--- src/rtl/mulq_arbiter.sv ---
// -----------------------------------------------------------------------------
// mulq_arbiter
//
// Shares one pipelined modular multiplier (c = a*b mod Q) among NREQ
// requesters. At most one operand pair is issued per cycle, chosen by
// round-robin. Each issue is tracked through the multiplier latency by a tag
// pipeline so the result can be routed back to its requester. A drain/halt
// handshake lets the multiplier be quiesced for reconfiguration.
//
// Parameters:
//   NREQ  number of requesters (2..4)
//   W     operand / result width
//   LAT   multiplier latency, from mul_a/mul_b sampled to mul_c valid (1..8)
//
// Ports:
//   clk        in   system clock, rising edge
//   rst        in   asynchronous reset, active-high
//   req_valid  in   [NREQ]    per-requester operand valid
//   req_ready  out  [NREQ]    one-hot grant (combinational)
//   req_a      in   [NREQ*W]  packed operand a, requester i at [i*W +: W]
//   req_b      in   [NREQ*W]  packed operand b, same packing
//   mul_a      out  [W]       registered operand a to the multiplier
//   mul_b      out  [W]       registered operand b to the multiplier
//   mul_c      in   [W]       multiplier result
//   rsp_valid  out  [NREQ]    one-hot result strobe, one cycle wide
//   rsp_data   out  [W]       result value, zero when rsp_valid == 0
//   drain_req  in   level request to stop issuing and empty the pipeline
//   halted     out  high while halted (pipeline empty, no issues)
//
// Optional build macro MULQ_ARB_STATS_EN adds:
//   stat_issues     out [32]  saturating count of transfers since reset
//   stat_conflicts  out [32]  saturating count of RUN cycles with >= 2 requests
// -----------------------------------------------------------------------------
module mulq_arbiter #(
    parameter int NREQ = 2,
    parameter int W    = 12,
    parameter int LAT  = 3
) (
    input  logic              clk,
    input  logic              rst,
    input  logic [NREQ-1:0]   req_valid,
    output logic [NREQ-1:0]   req_ready,
    input  logic [NREQ*W-1:0] req_a,
    input  logic [NREQ*W-1:0] req_b,
    output logic [W-1:0]      mul_a,
    output logic [W-1:0]      mul_b,
    input  logic [W-1:0]      mul_c,
    output logic [NREQ-1:0]   rsp_valid,
    output logic [W-1:0]      rsp_data,
    input  logic              drain_req,
    output logic              halted
`ifdef MULQ_ARB_STATS_EN
    ,
    output logic [31:0]       stat_issues,
    output logic [31:0]       stat_conflicts
`endif
);

    localparam int IDW   = (NREQ > 1) ? $clog2(NREQ) : 1;
    localparam int DEPTH = LAT + 1;
    localparam int CW    = $clog2(LAT + 2);

    typedef enum logic [1:0] {
        ST_RUN   = 2'd0,
        ST_DRAIN = 2'd1,
        ST_HALT  = 2'd2
    } state_t;

    state_t                       state_r;
    logic                         halted_r;
    logic [IDW-1:0]               rr_ptr_r;
    logic [W-1:0]                 mul_a_r;
    logic [W-1:0]                 mul_b_r;
    logic [DEPTH-1:0]             tag_vld_r;
    logic [DEPTH-1:0][IDW-1:0]    tag_id_r;
    logic [CW-1:0]                inflight_r;

    logic [2*NREQ-1:0]            rot_s;
    logic                         grant_any_s;
    logic [IDW:0]                 sel_s;
    logic [IDW:0]                 sum_s;
    logic [IDW-1:0]               grant_id_s;
    logic                         grant_en_s;
    logic                         xfer_s;
    logic                         tail_vld_s;
    logic [IDW-1:0]               tail_id_s;
    logic                         drain_done_s;
    logic [CW-1:0]                inflight_nxt_s;

    // Requester index to one-hot vector.
    function automatic logic [NREQ-1:0] id_to_onehot(input logic [IDW-1:0] id);
        logic [NREQ-1:0] oh;
        oh = {{(NREQ-1){1'b0}}, 1'b1} << id;
        return oh;
    endfunction

    // Round-robin search: rotate the doubled request vector so that bit 0 is
    // the requester at rr_ptr, then pick the lowest set bit and rotate back.
    always_comb begin
        rot_s       = {req_valid, req_valid} >> rr_ptr_r;
        grant_any_s = 1'b0;
        sel_s       = {(IDW+1){1'b0}};
        for (int k = NREQ - 1; k >= 0; k--) begin
            if (rot_s[k]) begin
                grant_any_s = 1'b1;
                sel_s       = (IDW+1)'(k);
            end else begin
                grant_any_s = grant_any_s;
            end
        end
        sum_s = {1'b0, rr_ptr_r} + sel_s;
        if (sum_s >= (IDW+1)'(NREQ)) begin
            sum_s = sum_s - (IDW+1)'(NREQ);
        end else begin
            sum_s = sum_s;
        end
        grant_id_s = sum_s[IDW-1:0];
    end

    // Grants only in RUN; a rising drain_req suppresses the grant that cycle.
    always_comb begin
        grant_en_s = (state_r == ST_RUN) && !drain_req;
        xfer_s     = grant_en_s && grant_any_s;
        if (xfer_s) begin
            req_ready = id_to_onehot(grant_id_s);
        end else begin
            req_ready = {NREQ{1'b0}};
        end
    end

    // Response routing from the tail of the tag pipeline.
    always_comb begin
        tail_vld_s = tag_vld_r[DEPTH-1];
        tail_id_s  = tag_id_r[DEPTH-1];
        if (tail_vld_s) begin
            rsp_valid = id_to_onehot(tail_id_s);
            rsp_data  = mul_c;
        end else begin
            rsp_valid = {NREQ{1'b0}};
            rsp_data  = {W{1'b0}};
        end
    end

    // In-flight bookkeeping; the pipeline counts as empty once the last
    // entry is retiring in the current cycle.
    always_comb begin
        inflight_nxt_s = inflight_r + {{(CW-1){1'b0}}, xfer_s}
                                    - {{(CW-1){1'b0}}, tail_vld_s};
        drain_done_s   = (inflight_r == {CW{1'b0}}) ||
                         ((inflight_r == CW'(1'b1)) && tail_vld_s);
    end

    // Operand registers, round-robin pointer, tag pipeline and in-flight count.
    always_ff @(posedge clk or posedge rst) begin
        if (rst) begin
            mul_a_r    <= {W{1'b0}};
            mul_b_r    <= {W{1'b0}};
            rr_ptr_r   <= {IDW{1'b0}};
            tag_vld_r  <= {DEPTH{1'b0}};
            tag_id_r   <= {(DEPTH*IDW){1'b0}};
            inflight_r <= {CW{1'b0}};
        end else begin
            if (xfer_s) begin
                mul_a_r <= req_a[grant_id_s*W +: W];
                mul_b_r <= req_b[grant_id_s*W +: W];
                if (grant_id_s == IDW'(NREQ - 1)) begin
                    rr_ptr_r <= {IDW{1'b0}};
                end else begin
                    rr_ptr_r <= grant_id_s + IDW'(1'b1);
                end
            end else begin
                mul_a_r  <= mul_a_r;
                mul_b_r  <= mul_b_r;
                rr_ptr_r <= rr_ptr_r;
            end
            tag_vld_r  <= {tag_vld_r[DEPTH-2:0], xfer_s};
            tag_id_r   <= {tag_id_r[DEPTH-2:0], (xfer_s ? grant_id_s : {IDW{1'b0}})};
            inflight_r <= inflight_nxt_s;
        end
    end

    // Drain/halt state machine with registered halted flag.
    always_ff @(posedge clk or posedge rst) begin
        if (rst) begin
            state_r  <= ST_RUN;
            halted_r <= 1'b0;
        end else begin
            case (state_r)
                ST_RUN: begin
                    if (drain_req) begin
                        state_r <= ST_DRAIN;
                    end else begin
                        state_r <= ST_RUN;
                    end
                    halted_r <= 1'b0;
                end
                ST_DRAIN: begin
                    if (!drain_req) begin
                        state_r  <= ST_RUN;
                        halted_r <= 1'b0;
                    end else if (drain_done_s) begin
                        state_r  <= ST_HALT;
                        halted_r <= 1'b1;
                    end else begin
                        state_r  <= ST_DRAIN;
                        halted_r <= 1'b0;
                    end
                end
                ST_HALT: begin
                    if (!drain_req) begin
                        state_r  <= ST_RUN;
                        halted_r <= 1'b0;
                    end else begin
                        state_r  <= ST_HALT;
                        halted_r <= 1'b1;
                    end
                end
                default: begin
                    state_r  <= ST_RUN;
                    halted_r <= 1'b0;
                end
            endcase
        end
    end

    assign mul_a  = mul_a_r;
    assign mul_b  = mul_b_r;
    assign halted = halted_r;

`ifdef MULQ_ARB_STATS_EN
    logic [31:0] stat_issues_r;
    logic [31:0] stat_conflicts_r;
    logic        conflict_s;

    // A conflict is any RUN cycle with two or more requesters asking.
    always_comb begin
        conflict_s = (state_r == ST_RUN) && ($countones(req_valid) >= 2);
    end

    // Saturating statistics counters.
    always_ff @(posedge clk or posedge rst) begin
        if (rst) begin
            stat_issues_r    <= 32'd0;
            stat_conflicts_r <= 32'd0;
        end else begin
            if (xfer_s && (stat_issues_r != 32'hFFFF_FFFF)) begin
                stat_issues_r <= stat_issues_r + 32'd1;
            end else begin
                stat_issues_r <= stat_issues_r;
            end
            if (conflict_s && (stat_conflicts_r != 32'hFFFF_FFFF)) begin
                stat_conflicts_r <= stat_conflicts_r + 32'd1;
            end else begin
                stat_conflicts_r <= stat_conflicts_r;
            end
        end
    end

    assign stat_issues    = stat_issues_r;
    assign stat_conflicts = stat_conflicts_r;
`endif

endmodule

--- config.mk ---
export PLATFORM = ihp-sg13g2
export DESIGN_NAME = mulq_arbiter
export DESIGN_NICKNAME = d
export VERILOG_FILES = /design/src/rtl/mulq_arbiter.sv
export SDC_FILE = /design/constraint.sdc
export NUM_CORES = 1
export LEC_CHECK = 0
export BUFFER_PORTS_ARGS = -buffer_cell sg13g2_buf_2
export CAP_MARGIN = 20
export CORE_ASPECT_RATIO = 0.6
export CORE_MARGIN = 24
export CORE_UTILIZATION = 40
export CTS_CLUSTER_SIZE = 8
export DETAILED_ROUTE_END_ITERATION = 16
export HOLD_SLACK_MARGIN = 0.08
export PLACE_DENSITY = 0.74
export SLEW_MARGIN = 15
export SYNTH_ARGS = -nofsm -noshare
export SYNTH_HDL_FRONTEND = slang
export SYNTH_SLANG_ARGS = --single-unit
--- constraint.sdc ---
create_clock -name clk -period 2.25 [get_ports clk]
set_clock_uncertainty 0.15 [all_clocks]
set_input_delay 0.45 -clock clk [delete_from_list [all_inputs] [get_ports clk]]
set_output_delay 0.45 -clock clk [all_outputs]
set_load 0.01 [all_outputs]
# After elaboration in Yosys (flattened, before gate mapping)
# Cells that the tools add are included.
# word_totals
output_inout_bits,41
mem_bits_rw,0
reg_bits,39
inputBits,65
latch_bits,0
mem_count,0
rom_bits,0
# classes
mux,19
shift,5
n_eq_ne,3
add_sub_neg,5
div,0
bitwise,0
n_mul,1
n_reduce_logical,7
n_lt_le_gt_ge,1
# op_table
cell,count
$shiftx A24 B6 Y12,2
$mux W12,1
$mux W1,11
$mux W2,5
$pmux W2 S3,1
$shl A1 B1 Y2 const A,2
$shr A4 B1 Y2,1
$add A3 B1 Y3,1
$eq A3 B1 Y1 const B,1
$logic_and A1 B1 Y1,3
$logic_not A3 Y1,1
$mul A1 B2 Y3 const B,1
$sub A3 B1 Y3,1
$add A1 B1 Y2,1
$eq A2 B1 Y1 const B,1
$eq A2 B2 Y1 const B,1
$ge A2 B2 Y1 const B,1
$logic_not A2 Y1,1
$pmux W1 S2,1
$add A1 B1 Y1 const B,1
$logic_not A1 Y1,1
$logic_or A1 B1 Y1,1
$sub A1 B1 Y1 const B,1

# Logic depth before layout (Yosys ltp)
# Gate-level depths: netlist of run 1.
# logic_depth
word_depth,8
ltp_mapped,6
mapped_depth_nobuf,4

# Worst setup path after synthesis of run 1
# OpenSTA, ideal clock, no wires.
# synth_path
path_type,input -> output
from,input drain_req
to,output req_ready[1]
cell_stages,4
path_slack_ns,0.772
required_time_ns,1.650
path_buffers,2
arrival_time_ns,0.878
cell_sequence,nor3_2 and3_1 buf_8 buf_16
# synth_between
elab_chain_cells,4
# synth_rtl
element,line,rtl
from (decl),50,"input logic drain_req,"
$logic_not A1 Y1,n/a,
$logic_and A1 B1 Y1,122,grant_en_s = (state_r == ST_RUN) && !drain_req;
$logic_and A1 B1 Y1,123,xfer_s = grant_en_s && grant_any_s;
$mux W2,124,if (xfer_s) begin
to (decl),42,"output logic [NREQ-1:0] req_ready,"
# No other way between the ends.

# Worst setup path after layout of run 1
# layout_path
from,input drain_req
to,output req_ready[0]
# The elaborated chain is that of the path after synthesis.

==> summary.md, run 1 <==
| Metric | Value |
|---|---|
| Status | completed |
| Worst path cell trace | buf_2 -> nor3_2 -> and3_1 -> buf_2 |
| Slew headroom | 91.29% |
| Initial antenna violation count | 0 |
| Tcrit/Tclk final | 74.14% |
| Seq cells post-synth | 38 |
| Hold Startpoint | inflight_r[2] |
| Kind of critical path | input port to primary output |
| Static leakage | 220.5 nW |
| Syn Nets | 227 |
| P&R area growth vs syn | 35.04% |
| Max incr delay on CP | 270 ps |
| GR peak layer | Metal2 |
| CP most frequent cell | buf_2 |
| CP endpoint kind | primary output |
| Hold/Removal Path Class | flip-flop to flip-flop |
| Hold WS | 134.0 ps |
| Clk root buf | buf_4 |
| FILL cells | 407 |
| Crit path time final | 1668 ps |
| Synth top area share | 59.84% |
| Final wirelength | 8.024 mm |
| Total power | 2.270 mW |
| Worst IR Drop VDD | 8345 µV |
| Share of cells above drive strength 1 | 39.80% |
| CP bufs+invs | 2 |
| Unrepaired setup endpoints after global routing | false |
| Worst Path Required | 1650 ps |
| Clock slew at reported path FFs | 40 ps |
| Port Buffer Count | 105 |
| Non-filler cells in the finished layout | 294 |
| Worst setup path end | req_ready[0] |
| Critical path depth | 4 |
| Largest net degree at the start of global routing | 9 |
| Setup TNS | 0 ps |
| Nets@finish | 359 |
| Routed WL per cell | 27.29 µm |
| GRT Overall Usage | 5.721% |
| Num ports | 106 |
| CTS sink count | 38 |
| H-tree Lvls | 3 |
| Max-cap violations | 0 |
| Count leader, synth | dfrbpq_1 |
| GRT Metal2 Usage | 11.86% |
| Register-to-Register Path Depth | 6 |
| Metal4 Track Usage GR | 0% |
| Delay-heaviest family, CP | simple AND/OR/NAND/NOR gates |
| CP Data Arrival Time | 1070 ps |
| CP Launch Point | drain_req |
| Die Ht | 116.3 µm |
| Diode count | 0 |
| Clk buf depth | 2 |
| Die W | 161.9 µm |
| Reg2reg setup slack | 770 ps |
| Final hold viol count | 0 |
| DRC Markers | 0 |
| Slew Viols, Final | 0 |
| Post-synth top flop | dfrbpq_1 |
| Worst R2R End | mul_b[0] |
| DR vias/cell | 5.316 |
| Core region area | 0.007310 mm² |
| Warning count from the yosys run | 1 |
| R2r startpoint | halted |
| Vias in the first global route | 1,760 |
| Startpoint Class | input port |
| Routed vias | 1,563 |
| WHS Path Cells | 1 |
| Starting DRT DRC Count | 61 |
| Final setup violating endpoints | 0 |
| RePlAce Congestion | 0.6113 |
| Rows | 17 |
| CP Max Fanout | 8 |
| Worst-skew pair later-pin latency | 220 ps |
| Tap cells | 0 |
| Num CTS Buffers | 9 |
| Most frequent cells after synthesis | dfrbpq_1, inv_1, a22oi_1, o21ai_1, and2_1 |
| Sequential area share after synthesis | 59.84% |
| Cells after Synth | 162 |
| Initial core utilization | 42.57% |
| Crit-path slowest cell | and3_1 |
| P per Cell Area | 540.2 mW/mm² |
| Mapped cell area | 0.003112 mm² |
| Number of max-fanout violations in the final report | 0 |
| Biggest area consumer among synthesized cells | dfrbpq_1 |
| Initial DRT Pass Iterations | 4 |
| Post-DP HPWL | 6.815 mm |
| Cells after DPL | 277 |
| Synth area leaders | dfrbpq_1, a22oi_1, o21ai_1, inv_1, buf_8 |
| Metal3 GRT Util | 11.04% |
| First-pass GRT wire length | 11.84 mm |
| Synthesized area per cell | 19.21 µm² |
| Die ar. | 0.01883 mm² |
| Post-DRT Antenna Nets | 0 |
| Worst Tran Pin Value | 218.5 ps |
| Synth cell types | 20 |
| FMAX | 0.5995 GHz |
| CTS tree | built |
| Global route overflow | 0 |
-- per-stage QoR --
step	setup WS, ps	cell area [µm²]	utilization, %
2_1_floorplan	771.8	3112	-
3_3_place_gp	567.4	3963	54.21
3_5_place_dp	482.4	3963	54.21
4_1_cts	576.5	4202	57.48
5_1_grt	540.7	4202	57.48
6_report	581.9	4202	57.48
-- logic make-up (layout without fill, tap and decap cells) --
kind of cell    Yosys count  after routing  share of synthesized area [%]
xor+xnor                  3              3                          1.400
simple gates             29             29                          8.866
compound gates           53             53                          16.88
buf+inv                  39            171                          13.01
flops                    38             38                          59.84
-- sequential cells by signal (all words and copies together) (netlist names) --
| name | count |
|---|---|
| inflight_r | 3 |
| tag_vld_r | 4 |
| mul_a | 12 |
| halted | 1 |
| state_r | 1 |
| tag_id_r | 3 |
| rr_ptr_r | 1 |
| tail_id_s | 1 |
| mul_b | 12 |
-- layer usage --
metal	wire length (µm)	vias up
Metal4	66	0
Metal1	-	843
Metal2	3699	702
Metal3	4259	18
Metal5	0	-
-- how the worst min path moves through the flow --
stage / slack [ps] / endpoint
6_report: 130 / inflight_r[2]
5_1_grt: 140 / inflight_r[2]
4_1_cts: 140 / inflight_r[2]
3_5_place_dp: 40 / tag_id_r[2]
3_3_place_gp: 30 / tag_vld_r[3]
2_1_floorplan: 30 / tag_id_r[1]
-- cell usage in the layout, fill, tap and decap left out --
master / instances
o21ai_1: 25
and4_1: 1
nor3_2: 1
buf_4: 9
nor2_1: 3
and2_1: 14
a21oi_1: 3
nand2_2: 1
nand2b_1: 2
inv_1: 31
or2_1: 1
a22oi_1: 25
dlygate4sd3_1: 6
nor3_1: 2
buf_2: 105
inv_2: 1
buf_1: 19
xnor2_1: 3
dfrbpq_1: 38
nand2_1: 2
and3_1: 2
-- what timing repair did --
action / 4_1_cts / 5_1_grt
setup buffers: 0 / 0
resized for setup: 0 / 0
endpoints found under the hold margin: 6 / 0
hold buffers: 6 / 0
-- where the power goes --
| group | switching (mW) | internal [mW] |
|---|---|---|
| Combinational | 0.293 | 0.289 |
| Sequential | 0.0936 | 1.30 |
| Clock | 0.147 | 0.149 |
| Total | 0.533 | 1.74 |
-- area by class of cell --
cell class | instances | area (µm²) | area share, %
Multi-Input combinational cell | 85 | 845.5 | 20.12
Timing Repair Buffer | 130 | 1188 | 28.28
Sequential cell | 38 | 1862 | 44.30
Clock inverter | 2 | 10.89 | 0.2591
Inverter | 30 | 165.1 | 3.929
Clock buffer | 9 | 130.6 | 3.109
No activity file was read; power rests on OpenSTA's default activity.
==> run 2, diff against run 1 <==
--- a/config.mk
+++ b/config.mk
@@ -13,7 +13,7 @@
 export CTS_CLUSTER_SIZE = 8
 export DETAILED_ROUTE_END_ITERATION = 16
 export HOLD_SLACK_MARGIN = 0.08
-export PLACE_DENSITY = 0.74
+export PLACE_DENSITY = 0.77
 export SLEW_MARGIN = 15
 export SYNTH_ARGS = -nofsm -noshare
 export SYNTH_HDL_FRONTEND = slang
==> constraint.sdc (replaced) <==
create_clock -name clk -period 1.45 [get_ports clk]
set_clock_uncertainty 0.15 [all_clocks]
set_input_delay 0.29 -clock clk [delete_from_list [all_inputs] [get_ports clk]]
set_output_delay 0.29 -clock clk [all_outputs]
set_load 0.01 [all_outputs]
==> run 2 against run 1 <==
Net effect: routed wire length grew 0.70%; clock power increased by 52%; largest cell class unchanged; sequential power is 56% higher; non-clock buffer count increased by 7; first-iteration DRC count increased by 16%; critical endpoint unchanged; via count shrank 1.3%; die area unchanged; total power grew 56%; sequential share of layout area down 0.64 points.
==> summary.md, run 2 (same netlist as run 1, synthesis figures left out) <==
| Metric | Value |
|---|---|
| Tap cells | 0 (unchanged) |
| Routed WL per cell | 26.84 µm (-1.6%) |
| Num ports | 106 (unchanged) |
| Worst IR Drop VDD | 6318 µV (-24%) |
| Critical path depth | 3 (-1) |
| FMAX | 0.7438 GHz |
| Slew Viols, Final | 0 (unchanged) |
| Initial DRT Pass Iterations | 4 (unchanged) |
| Worst R2R End | mul_b[2] |
| R2r startpoint | halted |
| Fin worst setup slack | 105.6 ps (-476.3 ps) |
| Number of max-fanout violations in the final report | 0 (unchanged) |
| P per Cell Area | 828.8 mW/mm² (+53%) |
| Commonest non-fill, non-tap cells in the layout | buf_2, dfrbpq_1, inv_1, a22oi_1, o21ai_1 |
| Metal4 Track Usage GR | 0% (unchanged) |
| Seq. cell area | 0.001862 mm² (unchanged) |
| Reg2reg setup slack | 210 ps (-560 ps) |
| Pre-CTS setup slack | 73.57 ps (-408.9 ps) |
| Non-filler cells in the finished layout | 301 (+2.4%) |
| Area of the multi-input gates | 845.5 µm² (unchanged) |
| Final Util | 58.33% (+0.84 points) |
| Port Buffer Count | 105 (unchanged) |
| CP Data Arrival Time | 900 ps (-170 ps) |
| Die ar. | 0.01883 mm² (unchanged) |
| Slew headroom | 91.43% (+0.14 points) |
| Initial core utilization | 42.57% (unchanged) |
| Cells after DPL | 281 (+1.4%) |
| Hold/Removal Path Class | input port to flip-flop |
| DRC Markers | 0 (unchanged) |
| Final setup violating endpoints | 0 (unchanged) |
| Clk buf depth | 2 (unchanged) |
| Static leakage | 215.1 nW (-2.5%) |
| Crit path time final | 1344 ps |
| Max incr delay on CP | 220 ps (-50 ps) |
| Metal3 GRT Util | 11.91% (+0.87 points) |
| Tcrit/Tclk final | 92.72% |
| Worst Path Required | 1010 ps (-640 ps) |
| FILL cells | 412 (+1.2%) |
| Kind of critical path | flip-flop to primary output |
| CP endpoint kind | primary output |
| Worst Tran Pin Value | 214.9 ps (-3.558 ps) |
| CP Max Fanout | 7 (-1) |
| Most common cell after layout, fill and taps aside | buf_2 |
| Unrepaired setup endpoints after global routing | false |
| Post-DRT Antenna Nets | 0 (unchanged) |
| RePlAce Congestion | 0.6199 (+1.4%) |
| Worst-skew pair later-pin latency | 220 ps (about the same) |
| Die W | 161.9 µm (unchanged) |
| H-tree Lvls | 3 (unchanged) |
| Share of cells above drive strength 1 | 39.87% (+0.071 points) |
| Nets@finish | 366 (+1.9%) |
| Register-to-Register Path Depth | 6 (unchanged) |
| P&R area growth vs syn | 37.03% |
| Setup TNS | 0 ps (unchanged) |
| CTS tree | built |
| Largest net degree at the start of global routing | 9 (unchanged) |
| CP bufs+invs | 1 (-1) |
| Delay-heaviest family, CP | simple AND/OR/NAND/NOR gates |
| Startpoint Class | flip-flop |
| Die Ht | 116.3 µm (unchanged) |
| Final hold viol count | 0 (unchanged) |
| Diode count | 0 (unchanged) |
| Crit-path slowest cell | and3_2 |
| Final wirelength | 8.080 mm (+0.70%) |
| Starting DRT DRC Count | 71 (+16%) |
| Worst setup path end | req_ready[0] |
| Routed vias | 1,542 (-1.3%) |
| CP Launch Point | halted |
| GRT Overall Usage | 5.679% (-0.042 points) |
| Max-cap violations | 0 (unchanged) |
| GR peak layer | Metal3 |
| Status | completed |
| Initial antenna violation count | 0 (unchanged) |
| DR vias/cell | 5.123 (-3.6%) |
| Num CTS Buffers | 9 (unchanged) |
| Global route overflow | 0 (unchanged) |
| Post-DP HPWL | 6.704 mm (-1.6%) |
| Clock slew at reported path FFs | 40 ps (about the same) |
| Vias in the first global route | 1,672 (-5.0%) |
| Clk root buf | buf_4 |
| Core region area | 0.007310 mm² (unchanged) |
| CTS sink count | 38 (unchanged) |
| First-pass GRT wire length | 11.61 mm (-2.0%) |
| Rows | 17 (unchanged) |
| GRT Metal2 Usage | 10.56% (-1.3 points) |
| Worst path cell trace | nor3_2 -> and3_2 -> buf_2 |
run 2: cell types whose count changed in the layout (fill, tap and decap cells not counted), sizes merged:
cell,previous run,this run
buf,133,139
dlygate4sd3,6,7
run 2: cell type report:
type	count	area share, %
clock inverters	2	0.2553
multi-input cells	85	19.83
inverters	30	3.872
flip-flops and latches	38	43.66
clock buffers	9	3.064
repair buffers	137	29.32
run 2: worst reg2reg max path: cells and delay by family (launching register included):
family          cells  stage delay, ps
compound gates      2             160
buf+inv             2             250
flops               1             200
simple gates        2             350
run 2: routing by layer:
| layer | vias up | wire (µm) |
|---|---|---|
| Metal5 | - | 32 |
| Metal4 | 3 | 26 |
| Metal3 | 18 | 4592 |
| Metal2 | 671 | 3429 |
| Metal1 | 850 | - |
run 2: how the worst min path moves through the flow:
stage	from	end	slack, ps	cells after the start
finish	drain_req	halted	100	3
CTS	drain_req	halted	80	3
detailed placement	tag_id_r[0]	tag_id_r[1]	30	0
global route	drain_req	halted	80	3
global placement	tag_vld_r[0]	tag_vld_r[1]	30	0
floorplan	tag_id_r[0]	tag_id_r[1]	30	0
run 2: where the power goes:
| part | switching [mW] | total [mW] | internal, mW |
|---|---|---|---|
| sequential | 0.151 | 2.17 | 2.02 |
| combinational | 0.456 | 0.915 | 0.459 |
| clock | 0.220 | 0.451 | 0.231 |
run 2: what timing repair did:
action / CTS / global route
hold endpoints to repair: 7 / 0
setup endpoints to repair: 0 / 2
setup buffers: 0 / 2
hold buffers: 7 / 0
gates resized for setup: 0 / 2
run 2: through the flow:
stage / area (µm²) / power, mW / hold slack (ps)
2_1_floorplan: 3112 / 2.651 / 33.58
3_3_place_gp: 3993 / 3.060 / 33.83
3_5_place_dp: 3993 / 3.078 / 34.49
4_1_cts: 4249 / 3.561 / 84.02
5_1_grt: 4264 / 3.728 / 83.33
6_report: 4264 / 3.534 / 97.80
==> run 3, diff against run 2 <==
--- a/config.mk
+++ b/config.mk
@@ -10,6 +10,7 @@
 export CORE_ASPECT_RATIO = 0.6
 export CORE_MARGIN = 24
 export CORE_UTILIZATION = 40
+export CTS_BUF_LIST = sg13g2_buf_8
 export CTS_CLUSTER_SIZE = 8
 export DETAILED_ROUTE_END_ITERATION = 16
 export HOLD_SLACK_MARGIN = 0.08
==> run 3 against run 2 <==
Net effect: fmax is essentially flat; via count shrank 1.5%; setup slack gained 0.85 ps; first-iteration DRC count shrank 4.2%; global-route usage shrank 0.063 points; total power grew 7.3%; combinational power shrank 1%; largest cell class unchanged.
==> summary.md, run 3 (same netlist as run 1, synthesis figures left out) <==
| Metric | Value |
|---|---|
| R2r startpoint | halted |
| Critical path depth | 3 (unchanged) |
| WL Metal2 | 3.388 mm (-1.2%) |
| Hold/Removal Path Class | flip-flop to flip-flop |
| Slew Viols, Final | 0 (unchanged) |
| Max incr delay on CP | 250 ps (+30 ps) |
| Tap cells | 0 (unchanged) |
| Register-to-Register Path Depth | 5 (-1) |
| Worst setup path end | req_ready[1] |
| Crit-path slowest cell | and3_1 |
| Worst path cell trace | nor3_2 -> and3_1 -> buf_2 |
| P per Cell Area | 878.7 mW/mm² (+6.0%) |
| Metal4 WL | 38 µm (+46%) |
| DR top layer | Metal4 |
| Startpoint Class | flip-flop |
| Final setup violating endpoints | 0 (unchanged) |
| Rows | 17 (unchanged) |
| Num ports | 106 (unchanged) |
| Initial core utilization | 42.57% (unchanged) |
| Worst Path Required | 1010 ps (about the same) |
| Most common cell after layout, fill and taps aside | buf_2 |
| Worst Tran Pin Value | 211.1 ps (-3.831 ps) |
| Worst-skew pair later-pin latency | 170 ps (-50 ps) |
| CTS tree | built |
| FMAX | 0.7443 GHz (about the same) |
| First-pass GRT wire length | 11.53 mm (-0.68%) |
| Routed wl Metal3 | 4.523 mm (-1.5%) |
| Final Util | 59.02% (+0.70 points) |
| Die W | 161.9 µm (unchanged) |
| Worst R2R End | mul_a[6] |
| Initial DRT Pass Iterations | 4 (unchanged) |
| Die ar. | 0.01883 mm² (unchanged) |
| CTS sink count | 38 (unchanged) |
| Crit path time final | 1344 ps (-0.8520 ps) |
| RePlAce Congestion | 0.6199 (unchanged) |
| GRT Overall Usage | 5.617% (-0.063 points) |
| Largest net degree at the start of global routing | 9 (unchanged) |
| Number of max-fanout violations in the final report | 0 (unchanged) |
| Post-CTS Setup Bufs | 0 (unchanged) |
| Post-DRT Antenna Nets | 0 (unchanged) |
| CP Data Arrival Time | 900 ps (about the same) |
| CP bufs+invs | 1 (unchanged) |
| Die Ht | 116.3 µm (unchanged) |
| Unrepaired setup endpoints after global routing | false |
| Clk root buf | buf_8 |
| Clock slew at reported path FFs | 30 ps (about the same) |
| Final wirelength | 7.950 mm (-1.6%) |
| CP Max Fanout | 6 (-1) |
| Pre-CTS setup slack | 73.57 ps (unchanged) |
| Nets@finish | 363 (-0.82%) |
| Diode count | 0 (unchanged) |
| Clk buf depth | 2 (unchanged) |
| Hold WS | 132.3 ps (+34.48 ps) |
| Delay-heaviest family, CP | simple AND/OR/NAND/NOR gates |
| Num CTS Buffers | 9 (unchanged) |
| Share of cells above drive strength 1 | 39.60% (-0.27 points) |
| H-tree Lvls | 3 (unchanged) |
| Reg2reg setup slack | 210 ps (about the same) |
| Worst IR Drop VDD | 9712 µV (+54%) |
| Slew headroom | 91.58% (+0.15 points) |
| Global route overflow | 0 (unchanged) |
| Status | completed |
| Initial antenna violation count | 0 (unchanged) |
| CP Launch Point | halted |
| CP endpoint kind | primary output |
| Total power | 3.791 mW (+7.3%) |
| Commonest non-fill, non-tap cells in the layout | buf_2, dfrbpq_1, inv_1, a22oi_1, o21ai_1 |
| Post-DP HPWL | 6.704 mm (unchanged) |
| DR vias/cell | 5.097 (-0.50%) |
| Fin worst setup slack | 106.4 ps (+0.8520 ps) |
| Starting DRT DRC Count | 68 (-4.2%) |
| DRC Markers | 0 (unchanged) |
| Core region area | 0.007310 mm² (unchanged) |
| Max-cap violations | 0 (unchanged) |
| Final hold viol count | 0 (unchanged) |
| Kind of critical path | flip-flop to primary output |
| Static leakage | 213.2 nW (-0.90%) |
| Tcrit/Tclk final | 92.66% (about the same) |
| Port Buffer Count | 105 (unchanged) |
| P&R area growth vs syn | 38.66% |
| Routed vias | 1,519 (-1.5%) |
| Routed WL per cell | 26.68 µm (-0.62%) |
| Number of gates resized after CTS | 0 (unchanged) |
| Setup TNS | 0 ps (unchanged) |
| Vias in the first global route | 1,665 (-0.42%) |
-- run 3: changes by cell type in the layout (fill, tap and decap cells not counted), sizes merged --
cell	previous run	this run
dlygate4sd3	7	6
buf	139	137
-- run 3: metal layers --
layer / global-route usage (%) / vias to the layer above
Metal1: - / 847
Metal2: 10.68 / 655
Metal3: 11.60 / 17
Metal4: 0 / 0
Metal5: 0 / -
-- run 3: worst min-delay path by stage --
stage / startpoint / end / slack (ps) / cells past startpoint
final: inflight_r[2] / inflight_r[2] / 130 / 1
after global routing: drain_req / state_r[0] / 130 / 2
after CTS: drain_req / state_r[0] / 130 / 2
after detailed placement: tag_id_r[0] / tag_id_r[1] / 30 / 0
after global placement: tag_vld_r[0] / tag_vld_r[1] / 30 / 0
after floorplan: tag_id_r[0] / tag_id_r[1] / 30 / 0
-- run 3: repair_timing --
item / 4_1_cts / 5_1_grt
endpoints found under the hold margin: 6 / 0
hold buffers: 6 / 0
endpoints found under the setup margin: 0 / 0
-- run 3: through the flow --
step,cell area [µm²],std cells
floorplan,3112,162
global placement,3993,281
detailed placement,3993,281
CTS,4315,298
global route,4315,298
finish,4315,298
-- run 3: layout make-up --
| cell class | count | area [µm²] |
|---|---|---|
| flip-flops and latches | 38 | 1862 |
| multi-input cells | 85 | 845.5 |
| repair buffers | 134 | 1219 |
| fillers | 414 | 2996 |
| inverters | 30 | 165.1 |
| clock buffers | 9 | 212.3 |
| clock inverters | 2 | 10.89 |
-- run 3: where the power goes --
group	switching (mW)	internal (mW)
Clock	0.256	0.459
Combinational	0.451	0.454
Sequential	0.150	2.02
